`config.mk`:
```
export PLATFORM = asap7
export DESIGN_NAME = gpr_dump
export DESIGN_NICKNAME = d
export VERILOG_FILES = /design/src/rtl/gpr_dump.sv
export SDC_FILE = /design/constraint.sdc
export NUM_CORES = 1
export LEC_CHECK = 0
export ABC_AREA = 1
export BUFFER_PORTS_ARGS = -buffer_cell BUFx2_ASAP7_75t_R
export CORE_MARGIN = 1
export CORE_UTILIZATION = 42
export CORNER = BC
export CTS_BUF_LIST = BUFx8_ASAP7_75t_R
export CTS_CLUSTER_SIZE = 8
export DETAILED_ROUTE_END_ITERATION = 7
export PLACE_DENSITY = 0.69
export SYNTH_ARGS = -nofsm -noshare
export SYNTH_HDL_FRONTEND = slang
export SYNTH_SLANG_ARGS = --single-unit
```
`constraint.sdc`:
```
# times in ps, capacitances in fF
create_clock -name clock -period 250 [get_ports clock]
set_clock_uncertainty 15 [all_clocks]
set_input_delay 12.5 -clock clock [delete_from_list [all_inputs] [get_ports clock]]
set_output_delay 12.5 -clock clock [all_outputs]
set_load 3 [all_outputs]
```
`src/rtl/gpr_dump.sv`:
```
`default_nettype none
// ============================================================================
// Module      : gpr_dump
// Description : Post-halt register readback. Walks the register file read port
//               and streams each value with its index over valid/ready.
//               Optional macro GPR_DUMP_CHECKSUM_EN appends an XOR checksum word.
// Revision    : 1.0 - initial release
// ============================================================================
module gpr_dump #(
    parameter int DATA_W    = 32,
    parameter int ADDR_W    = 5,
    parameter int FIRST_REG = 1,
    parameter int LAST_REG  = 31
) (
    input  logic              clock,
    input  logic              reset,
    input  logic              halt,
    output logic [ADDR_W-1:0] rd_addr,
    input  logic [DATA_W-1:0] rd_data,
    output logic              out_valid,
    input  logic              out_ready,
    output logic [DATA_W-1:0] out_data,
    output logic [ADDR_W-1:0] out_index,
    output logic              out_last,
    output logic              busy,
    output logic              done
);

    localparam logic [ADDR_W-1:0] C_FIRST = ADDR_W'(FIRST_REG);
    localparam logic [ADDR_W-1:0] C_LAST  = ADDR_W'(LAST_REG);

    localparam logic [2:0] S_IDLE  = 3'd0;
    localparam logic [2:0] S_READ  = 3'd1;
    localparam logic [2:0] S_SEND  = 3'd2;
    localparam logic [2:0] S_DONE  = 3'd3;
`ifdef GPR_DUMP_CHECKSUM_EN
    localparam logic [2:0] S_CLOAD = 3'd4;
    localparam logic [2:0] S_CHECK = 3'd5;
`endif

    logic [2:0]        r_state;
    logic [2:0]        w_state_nxt;
    logic              r_halt_q;
    logic [ADDR_W-1:0] r_idx;
    logic [DATA_W-1:0] r_out_data;
    logic [ADDR_W-1:0] r_out_index;
    logic              w_start;
    logic              w_idx_last;
`ifdef GPR_DUMP_CHECKSUM_EN
    logic [DATA_W-1:0] r_acc;
`endif

    assign w_start    = halt & ~r_halt_q;
    assign w_idx_last = (r_idx == C_LAST);
    assign rd_addr    = r_idx;
    assign out_data   = r_out_data;
    assign out_index  = r_out_index;

    always_ff @(posedge clock or negedge reset) begin
        if (!reset) begin
            r_state <= S_IDLE;
        end else begin
            r_state <= w_state_nxt;
        end
    end

    always_comb begin
        w_state_nxt = r_state;
        out_valid   = 1'b0;
        out_last    = 1'b0;
        busy        = 1'b0;
        done        = 1'b0;
        case (r_state)
            S_IDLE: begin
                if (w_start) w_state_nxt = S_READ;
            end
            S_READ: begin
                busy        = 1'b1;
                w_state_nxt = S_SEND;
            end
            S_SEND: begin
                busy      = 1'b1;
                out_valid = 1'b1;
`ifdef GPR_DUMP_CHECKSUM_EN
                if (out_ready) w_state_nxt = w_idx_last ? S_CLOAD : S_READ;
`else
                out_last  = w_idx_last;
                if (out_ready) w_state_nxt = w_idx_last ? S_DONE : S_READ;
`endif
            end
            S_DONE: begin
                done = 1'b1;
                if (!halt) w_state_nxt = S_IDLE;
            end
`ifdef GPR_DUMP_CHECKSUM_EN
            // Checksum word gets its own load cycle so it costs the same as a register word
            S_CLOAD: begin
                busy        = 1'b1;
                w_state_nxt = S_CHECK;
            end
            S_CHECK: begin
                busy      = 1'b1;
                out_valid = 1'b1;
                out_last  = 1'b1;
                if (out_ready) w_state_nxt = S_DONE;
            end
`endif
            default: w_state_nxt = S_IDLE;
        endcase
    end

    always_ff @(posedge clock or negedge reset) begin
        if (!reset) begin
            r_halt_q    <= 1'b0;
            r_idx       <= C_FIRST;
            r_out_data  <= '0;
            r_out_index <= '0;
`ifdef GPR_DUMP_CHECKSUM_EN
            r_acc       <= '0;
`endif
        end else begin
            r_halt_q <= halt;
            if (r_state == S_IDLE && w_start) begin
                r_idx <= C_FIRST;
`ifdef GPR_DUMP_CHECKSUM_EN
                r_acc <= '0;
`endif
            end
            if (r_state == S_READ) begin
                r_out_data  <= rd_data;
                r_out_index <= r_idx;
`ifdef GPR_DUMP_CHECKSUM_EN
                r_acc       <= r_acc ^ rd_data;
`endif
            end
            // Index parks at the last register; the next start reloads it
            if (r_state == S_SEND && out_ready && !w_idx_last) begin
                r_idx <= r_idx + 1'b1;
            end
`ifdef GPR_DUMP_CHECKSUM_EN
            if (r_state == S_CLOAD) begin
                r_out_data  <= r_acc;
                r_out_index <= '0;
            end
`endif
        end
    end

endmodule
`default_nettype wire

```
Word-level counts from Yosys, hierarchy flattened
Cells that the tools add are included.
{ "word_totals": {"word_cells": 34, "latchBits": 0, "n_memories": 0, "rom_bits": 0, "ramBits": 0, "inputBits": 36, "ff_bits": 46, "out_inout_bits": 46} }
{ "classes": {"n_mul": 0, "mux": 11, "magnitude_cmp": 0, "n_shift": 0, "bitwise": 2, "div": 0, "n_eq_ne": 7, "add_sub_neg": 1, "reduce_logical": 8} }
{ "ops": {"columns": ["cell", "count"], "rows": [
  ["$pmux 3 s4", 1],
  ["$mux 5", 2],
  ["$mux 3", 3],
  ["$eq 3x2->1 const B", 2],
  ["$ne 2x2->1 const B", 3],
  ["$add 5x1->5 const B", 1],
  ["$eq 5x5->1 const B", 1],
  ["$mux 1", 4],
  ["$eq 3x1->1 const B", 1],
  ["$logic_and 1x1->1", 3],
  ["$logic_not 3->1", 1],
  ["$reduce_and 3->1", 1],
  ["$mux 2", 1],
  ["$reduce_bool 2->1", 1],
  ["$reduce_or 2->1", 1],
  ["$and 1x1->1", 1],
  ["$logic_not 1->1", 1],
  ["$not 1->1", 1]
]} }

Depth between registers and ports, before layout
Gate-level depths: netlist (run 1).
{ "logic_depth": {"depth_word": 5, "depth_mapped": 7, "mapped_depth_nobuf": 6} }

Worst setup path after synthesis (run 1)
No wires, ideal clock.
{ "synth_timing": {"kind": "reg-to-reg", "startpoint": "register r_idx[1] (netlist: rd_addr[1])", "endpoint": "register r_idx[1] (netlist: rd_addr[1])", "t_required_ps": 219.6, "synth_period_minus_slack_ps": 158.9, "slack_ps": 91.1, "stages_incl_launch_ff": 6, "arrival_ps": 128.5, "n_path_buf": 0, "setup_time_ps": 15.4, "cell_sequence": "DFFASRHQNx1 > NOR2x1 > NAND2x1 > NOR2x1 > OAI21x1 > OAI21x1"} }
{ "synth_via": {"elab_chain_cells": 4, "elab_cells_between_ends": 6, "cone_classes": "1 x add/sub; 1 x eq/ne; 1 x mux; 3 x reduce/logical"} }
{ "synth_rtl": {"columns": ["element", "line", "source"], "rows": [
  ["start, declared", "44", "logic [ADDR_W-1:0] r_idx;"],
  ["start signal, assigned", "138", "r_idx <= r_idx + 1'b1;"],
  ["branches (longest 4 deep; another with $add 5x1->5)", null, null]
]} }
Several ways; the timed one is not identified.
A chain may end at the register's enable or synchronous reset.

Worst setup path after layout (run 1)
{ "layout_timing": {"startpoint": "register r_state[0]", "endpoint": "register r_out_data[12] (netlist: out_data[12])"} }
{ "layout_via": {"elab_chain_cells": 1} }
{ "layout_rtl": {"columns": ["element", "line", "source"], "rows": [
  ["start, declared", "41", "logic [2:0] r_state;"],
  ["start signal, assigned", "63", "r_state <= w_state_nxt;"],
  ["$eq 3x1->1", "129", "if (r_state == S_READ) begin"],
  ["end signal, assigned", "130", "r_out_data <= rd_data;"],
  ["end, declared", "45", "logic [DATA_W-1:0] r_out_data;"]
]} }
Every way passes these cells.

==> run summary, run 1 <==
minimum clock period: 220 ps
design internal power: 0.00104 W
reg-to-reg setup timing slack: 30 ps
# diodes: 0
DRC viols: 0
Min-Delay Path Class: input port to register
Synth Register Bits: 45
Placer Congestion: 0.515
Clock Power Share: 12.6%
Worst VDD drop: 7.81 mV
CP Max Fanout: 20
Worst Max-Slew Pin Slew: 84.8 ps
CP Data Required Time: 258 ps
Power Density: 35200 mW/mm^2
area delta synth->final: 56.0%
fin crit share: 88.1%
core area: 71.9 um^2
RR Startpoint: r_state[0]
Longest Clk Path Bufs: 2
Via Count: 2613
worst hold stages: 5
footprint of the multi-input gates: 11.1 um^2
Worst path max stage delay: 68 ps
failing checks: negative hold slack
clk slew on worst S/H paths: 14 ps
hold_buf cts: 101
first-pass GRT wire length: 1150 um
CP startpoint: r_state[0]
# nets final: 483
Worst EP arrival: 228 ps
CP endpoint: out_data[12]
Initial Util: 43.8%
Total GRT Usage: 7.85%
M3 global-route usage: 17.4%
Sw Ratio: 39.9%
DRT M2 WL: 239 um
worst hold slack: -0.828 ps
M4 usage: 2.38%
Worst-Skew Late Latency: 37 ps
Max Slew Vio Count: 0
f_max: 4540 MHz
Lkg Pwr: 22.1 nW
PortBufs: 81
Critical Path Sink Type: register
Worst setup SP type: register
Critical Setup Path Class: register to register
M3 Routed Length: 362 um
area taken by flip-flops and latches: 17.1 um^2
cts repair resizes: 0
die area: 114 um^2
Yosys cell types: 22
Post-Synthesis Cell Area: 31.5 um^2
post-route ant nets: 0
Comb power frac: 55.2%
Max-cap violations: 0
share of layout cells above drive strength 1: 48.2%
Slew HR: 73.5%
Final Hold Viols: 1
M2 GRT Util: 15.1%
Synth Area per Inst: 0.145 um^2
first-pass iteration count of the detailed router: 3
Rows: 31
number of global-route vias before repair: 2600
CTS tree: built
largest net degree at the start of global routing: 27
synth warn: 1
Most Used Layer, Global Route: M3
initial DRC count: 84
Setup TNS: 0 ps
sw power: 0.000691 W
reg2reg path depth: 5
Die W: 10.7 um
Num CTS Buffers: 5
DR vias/cell: 5.12
crit-path cells: NOR2x2, BUFx3, NOR2x1, AO21x1, BUFx2
final setup fails: 0
Routed WL: 699 um
Slowest cell on crit path: DFFASRHQNx1
Filler Cell Count: 383
CTS H-tree lvls: 2
share of the yosys chip area belonging to registers: 54.1%
status: finished with violations
Final Util: 68.4%
Top-Level Pins: 82
RSZ-0062 raised after global routing: no
Seq pwr share: 32.2%
DPL Wire Length: 457 um
Chip Height: 10.7 um
wire length on M4: 48 um
GRT overflow: 0
CTS Sinks: 45
wire length per cell after detailed routing: 1.37 um
Root Driver: BUFx8
Syn Inst Count: 218
Post-CTS Setup Bufs: 0
worst r2r dst: out_data[12]
critical path: cells and delay by family, from the launching register on:
kind,cells,cell delay (ps)
AND/OR/NAND/NOR,2,53
buffers and inverters,2,52
AO/OA/AOI/OAI,1,13
flip-flops,1,68
registers in the layout, summed over array words and instances (netlist names):
| register | cells |
|---|---|
| out_data | 32 |
| out_index | 5 |
| r_halt_q | 1 |
| r_state | 2 |
| rd_addr | 5 |
cells in the final DEF (no fill, tap or decap):
| cell type | netlist | routed |
|---|---|---|
| AOI21x1 | 5 | 5 |
| NOR3x1 | 2 | 2 |
| NOR2x2 | 2 | 2 |
| DFFASRHQNx1 | 45 | 45 |
| INVx3 | 2 | 2 |
| NAND2x2 | 1 | 1 |
| INVx1 | 43 | 43 |
| AO21x1 | 29 | 29 |
| NOR2x1 | 46 | 46 |
| XOR2x2 | 1 | 1 |
| AND2x2 | 1 | 1 |
| OAI21x1 | 6 | 6 |
| INVx2 | 2 | 3 |
| BUFx8 | 0 | 7 |
| BUFx3 | 4 | 3 |
| NAND3x1 | 2 | 2 |
| OR2x2 | 1 | 1 |
| TIEHIx1 | 1 | 45 |
| NAND2x1 | 9 | 9 |
| AO21x2 | 10 | 10 |
| BUFx6f | 3 | 1 |
| BUFx2 | 2 | 184 |
through the flow:
stage	worst slack, ps	power (W)	instances	cell area (um^2)	hold slack, ps
after global placement	53.0	0.00135	399	40.4	3.02
after floorplan	91.1	0.00119	262	33.4	-28.3
after detailed placement	48.9	0.00135	399	40.4	3.28
after global routing	26.3	0.00179	510	49.1	0.758
after CTS	32.7	0.00173	508	49.0	-12.2
final	29.8	0.00173	510	49.1	-0.828
power groups by stage:
stage               clock network, W  logic (W)  registers, W
floorplan                          0   0.000656      0.000535
global placement                   0   0.000784      0.000561
detailed placement                 0   0.000791      0.000562
CTS                         0.000221   0.000951      0.000557
global route                0.000227    0.00100      0.000566
finish                      0.000218   0.000956      0.000558
Yosys cell counts, drive strengths merged:
| cell | n | area (um^2) |
|---|---|---|
| NOR3 | 2 | 0.321 |
| OAI21 | 6 | 0.700 |
| BUF | 10 | 1.20 |
| XOR2 | 1 | 0.160 |
| NAND2 | 10 | 0.933 |
| AND2 | 1 | 0.0875 |
| AOI21 | 5 | 0.583 |
| DFFASRHQN | 45 | 17.1 |
| INV | 47 | 2.14 |
| NAND3 | 2 | 0.321 |
| OR2 | 1 | 0.0875 |
| AO21 | 39 | 3.56 |
| TIEHI | 1 | 0.0437 |
| NOR2 | 48 | 4.32 |
cell families after synthesis:
kind of cell	share of synthesized area, %
DFF	54.1
AOI/OAI and AO/OA	15.4
other	0.139
xor gates and xnor gates	0.509
and+or+nand+nor	19.3
buffers and inverters	10.6
how the worst min path moves through the flow:
stage / from / to / slack (ps)
2_1_floorplan: reset / rd_addr[0] / -28
6_report: out_ready / rd_addr[0] / -0.8
5_1_grt: out_ready / rd_addr[0] / 0.8
3_5_place_dp: halt / r_halt_q / 3
4_1_cts: halt / r_halt_q / -12
3_3_place_gp: halt / r_halt_q / 3
per-layer routing:
| layer | share of wire [%] | vias up |
|---|---|---|
| M7 | 0 | - |
| M6 | 0 | 0 |
| M5 | 6.9 | 0 |
| M4 | 6.9 | 54 |
| M3 | 52 | 128 |
| M2 | 34 | 1369 |
| M1 | - | 1062 |
area by class of cell:
type	instances	share of cell area, %
clock inverters	1	0.119
flip-flops and latches	45	34.7
inverters	47	4.36
clock buffers	7	2.49
multi-input cells	115	22.5
tie cells	45	4.00
repair buffers	188	28.1
well taps	62	3.68
Note: power is estimated with default switching activity, not from simulation.
==> run 2: changes to the inputs <==
- CORE_ASPECT_RATIO: not set -> 0.5
- SLEW_MARGIN: not set -> 10
==> run summary, run 2 (same netlist as run 1, synthesis figures left out) <==
Slowest cell on crit path: DFFASRHQNx1
RR Startpoint: r_state[0]
Die W: 14.2 um
first-pass iteration count of the detailed router: 2
most frequent cells in the layout: BUFx2, NOR2x1, DFFASRHQNx1, TIEHIx1, INVx1
CTS tree: built
GRT overflow: 0
Final Hold Viols: 0
Largest register FFs: 32
number of global-route vias before repair: 2756
initial DRC count: 45
Critical Path Sink Type: output pin
f_max: 4700 MHz
sw power: 0.000698 W
Hold Path Origin: out_ready
Via Count: 2702
final setup fails: 0
# nets final: 486
Worst VDD drop: 12.4 mV
DR vias/cell: 5.46
status: completed
fin crit share: 85.1%
design internal power: 0.00103 W
Initial Util: 43.5%
CTS Sinks: 45
crit-path cells: NOR2x2, OR2x2, BUFx2
Lkg Pwr: 22.2 nW
Top-Level Pins: 82
Sw Ratio: 40.4%
clk slew on worst S/H paths: 13 ps
Final Cell Area: 48.8 um^2
Comb power frac: 55.6%
Max-cap violations: 0
placed cells: 381
Slew HR: 69.0%
PortBufs: 81
CP Max Fanout: 13
Worst-Skew Late Latency: 36 ps
Worst path max stage delay: 68 ps
area delta synth->final: 55.0%
Longest Clk Path Bufs: 2
Setup TNS: 0 ps
placed cell area: 39.9 um^2
Min-Delay Path Class: input port to register
# diodes: 0
CP startpoint: r_state[0]
Rows: 22
CTS H-tree lvls: 2
cts repair resizes: 0
Power Density: 35400 mW/mm^2
largest net degree at the start of global routing: 29
share of layout cells above drive strength 1: 48.6%
Placer Congestion: 0.531
Worst EP arrival: 185 ps
Critical Setup Path Class: register to output pin
core area: 72.5 um^2
Routed WL: 717 um
Cell Count, Final, Fillers Out: 495
Worst setup SP type: register
wire length per cell after detailed routing: 1.45 um
first-pass GRT wire length: 1180 um
Num CTS Buffers: 5
DRC viols: 0
minimum clock period: 213 ps
RSZ-0062 raised after global routing: no
most common cell after layout, fill and taps aside: BUFx2
Chip Height: 8.12 um
Seq pwr share: 32.3%
Max Slew Vio Count: 0
Clock Power Share: 12.0%
die area: 116 um^2
post-route ant nets: 0
Root Driver: BUFx8
CP Data Required Time: 223 ps
Worst Max-Slew Pin Slew: 99.1 ps
DPL Wire Length: 469 um
Total GRT Usage: 7.97%
-- run 2: cell types whose count changed in the layout (fill, tap and decap cells not counted) --
cell	previous run	this run
BUFx6f	1	2
BUFx3	3	2
BUFx8	7	6
BUFx2	184	187
INVx4	0	1
INVx3	2	3
INVx2	3	2
-- run 2: repair_timing --
item	CTS	global route
hold buffers	103	3
setup buffers	0	0
setup endpoints to repair	0	0
endpoints found under the hold margin	67	7
-- run 2: worst paths after layout --
check	to	slack (ps)	depth (start not counted)
max	busy	37	3
min	rd_addr[0]	0.5	5
max reg2reg	out_data[21]	40	5
min reg2reg	rd_addr[4]	25	1
max in group asynchronous	rd_addr[2]	173	5
min in group asynchronous	rd_addr[0]	4	5
-- run 2: layout make-up --
| type | count | area [um^2] |
|---|---|---|
| Tie cell | 45 | 1.97 |
| Clock buffer | 6 | 1.05 |
| Sequential cell | 45 | 17.1 |
| Tap cell | 44 | 1.28 |
| Clock inverter | 2 | 0.160 |
| Multi-Input combinational cell | 115 | 11.1 |
| Inverter | 47 | 2.14 |
| Fill cell | 399 | 23.7 |
| Timing Repair Buffer | 191 | 14.1 |
-- run 2: metal layers --
layer / global-route usage [%] / wire [um]
M7: 0 / 0
M6: 0 / 0
M5: 4.03 / 58
M4: 2.74 / 60
M3: 16.9 / 358
M2: 15.3 / 239
-- run 2: power by group through the flow --
stage	Combinational (W)	Sequential (W)	Clock, W
after floorplan	0.000656	0.000535	0
after global placement	0.000789	0.000559	0
after detailed placement	0.000797	0.000563	0
after CTS	0.000958	0.000558	0.000210
after global routing	0.00100	0.000566	0.000219
final	0.000962	0.000559	0.000208
-- run 2: critical path, delay by kind of cell, from the launching register on --
| kind | cells | cell delay [ps] |
|---|---|---|
| flip-flops | 1 | 68 |
| buffers and inverters | 1 | 17 |
| AND/OR/NAND/NOR | 2 | 62 |
-- run 2: stage by stage --
stage	power [W]	utilization, %	setup slack (ps)	hold WS (ps)
final	0.00173	67.4	37.1	0.451
after global routing	0.00179	67.4	29.5	0.903
after CTS	0.00173	67.1	36.9	-12.2
after detailed placement	0.00136	55.0	57.5	3.31
after global placement	0.00135	55.0	61.2	2.73
after floorplan	0.00119	-	91.1	-28.3
==> run 3: changes to the inputs <==
- PLACE_DENSITY: 0.69 -> 0.71
- clock period: 250 -> 180 ps (I/O delays scaled with it)
==> run summary, run 3 (same netlist as run 1, synthesis figures left out) <==
status: completed
Max-cap violations: 0
Filler Cell Count: 377
CTS Sinks: 45
DRC viols: 0
RSZ-0062 raised after global routing: no
Worst setup SP type: register
PortBufs: 81
GRT overflow: 0
final setup fails: 0
f_max: 5700 MHz
Min-Delay Path Class: input port to register
M4 usage: 2.49%
Root Driver: BUFx8
Critical Setup Path Class: register to register
CP Max Fanout: 14
Power Density: 50100 mW/mm^2
clk slew on worst S/H paths: 13 ps
wire length per cell after detailed routing: 1.36 um
Placer Congestion: 0.515
Setup TNS: 0 ps
fin crit share: 97.5%
post-route ant nets: 0
Chip Height: 8.12 um
Worst path max stage delay: 43 ps
area delta synth->final: 63.2%
Critical Path Sink Type: register
DPL Wire Length: 471 um
CTS H-tree lvls: 2
Total GRT Usage: 7.49%
M2 GRT Util: 15.1%
DR vias/cell: 5.30
first-pass GRT wire length: 1140 um
Slew HR: 81.0%
Final Hold Viols: 0
M3 global-route usage: 15.4%
Max Slew Vio Count: 0
Worst EP arrival: 184 ps
Slowest cell on crit path: DFFASRHQNx1
initial DRC count: 68
Worst-Skew Late Latency: 36 ps
most frequent cells in the layout: BUFx2, NOR2x1, DFFASRHQNx1, TIEHIx1, INVx1
Worst VDD drop: 19.3 mV
die area: 116 um^2
Worst Max-Slew Pin Slew: 60.7 ps
core area: 72.5 um^2
Die W: 14.2 um
Longest Clk Path Bufs: 2
CTS tree: built
# diodes: 0
Cell Count, Final, Fillers Out: 516
share of layout cells above drive strength 1: 51.1%
Rows: 22
Top-Level Pins: 82
Most Used Layer, Global Route: M3
most common cell after layout, fill and taps aside: BUFx2
minimum clock period: 176 ps
crit-path cells: BUFx3, NOR2x2, BUFx12f, BUFx4, AO21x1, BUFx2
Routed WL: 703 um
first-pass iteration count of the detailed router: 4
Initial Util: 43.5%
footprint of the multi-input gates: 11.1 um^2
area taken by flip-flops and latches: 17.1 um^2
# nets final: 507
CP Data Required Time: 188 ps
largest net degree at the start of global routing: 20
Num CTS Buffers: 5
Largest register FFs: 32
Lkg Pwr: 24.7 nW
number of global-route vias before repair: 2748
placed cells: 388
Via Count: 2736
-- run 3: repair_timing --
action	CTS	global route
pin swaps	1	3
cloned	0	2
hold buffers	103	4
setup endpoints to repair	2	22
resized for setup	0	6
setup buffers	5	6
hold endpoints to repair	67	3
-- run 3: path summary, 6_finish.rpt --
check | to | cells past startpoint | slack (ps) | start
worst max-delay path | out_data[12] | 6 | 4 | r_state[0]
worst min-delay path | r_state[0] | 5 | 1 | out_ready
worst max register to register | out_data[12] | 6 | 4 | r_state[0]
worst min register to register | rd_addr[4] | 1 | 27 | rd_addr[4]
max in group asynchronous | rd_addr[0] | 5 | 101 | reset
min in group asynchronous | out_data[31] | 5 | 4 | reset
-- run 3: cell type report --
cell class	count	area share [%]
clock buffer	6	2.04
clock inverter	2	0.312
inverter	47	4.20
multi-input combinational	115	21.5
sequential	45	33.2
tap	44	2.50
tie	45	3.83
timing repair buffer	212	32.4
-- run 3: layer usage --
layer / vias up / routed length (um) / part of all wire (%)
M1: 1110 / - / -
M2: 1426 / 238 / 34
M3: 137 / 355 / 50
M4: 63 / 57 / 8.1
M5: 0 / 52 / 7.4
M6: 0 / 0 / 0
M7: - / 0 / 0
-- run 3: worst max-delay path, delay by kind of cell (launching register included) --
kind,cells,cell delay [ps]
AOI/OAI and AO/OA,1,15
buffers and inverters,4,73
DFF,1,43
and+or+nand+nor,1,10
-- run 3: metrics by stage --
step           total power, W  worst slack, ps  instance area [um^2]  utilization, %  hold slack [ps]
2_1_floorplan         0.00165             21.1                  33.4               -            -31.8
6_report              0.00258             4.45                  51.4            70.9             1.22
3_5_place_dp          0.00193             14.5                  40.6            56.0           -0.450
3_3_place_gp          0.00191             16.8                  40.6            56.0           -0.570
5_1_grt               0.00266            0.375                  51.4            70.9             2.87
4_1_cts               0.00247             1.29                  49.8            68.7            -16.4
-- run 3: report_power, final --
group | leakage (nW) | internal [W] | total, W | switching, W
clock network | 1.03 | 0.000157 | 0.000289 | 0.000132
logic | 18.6 | 0.000803 | 0.00154 | 0.000739
registers | 5.07 | 0.000612 | 0.000744 | 0.000131
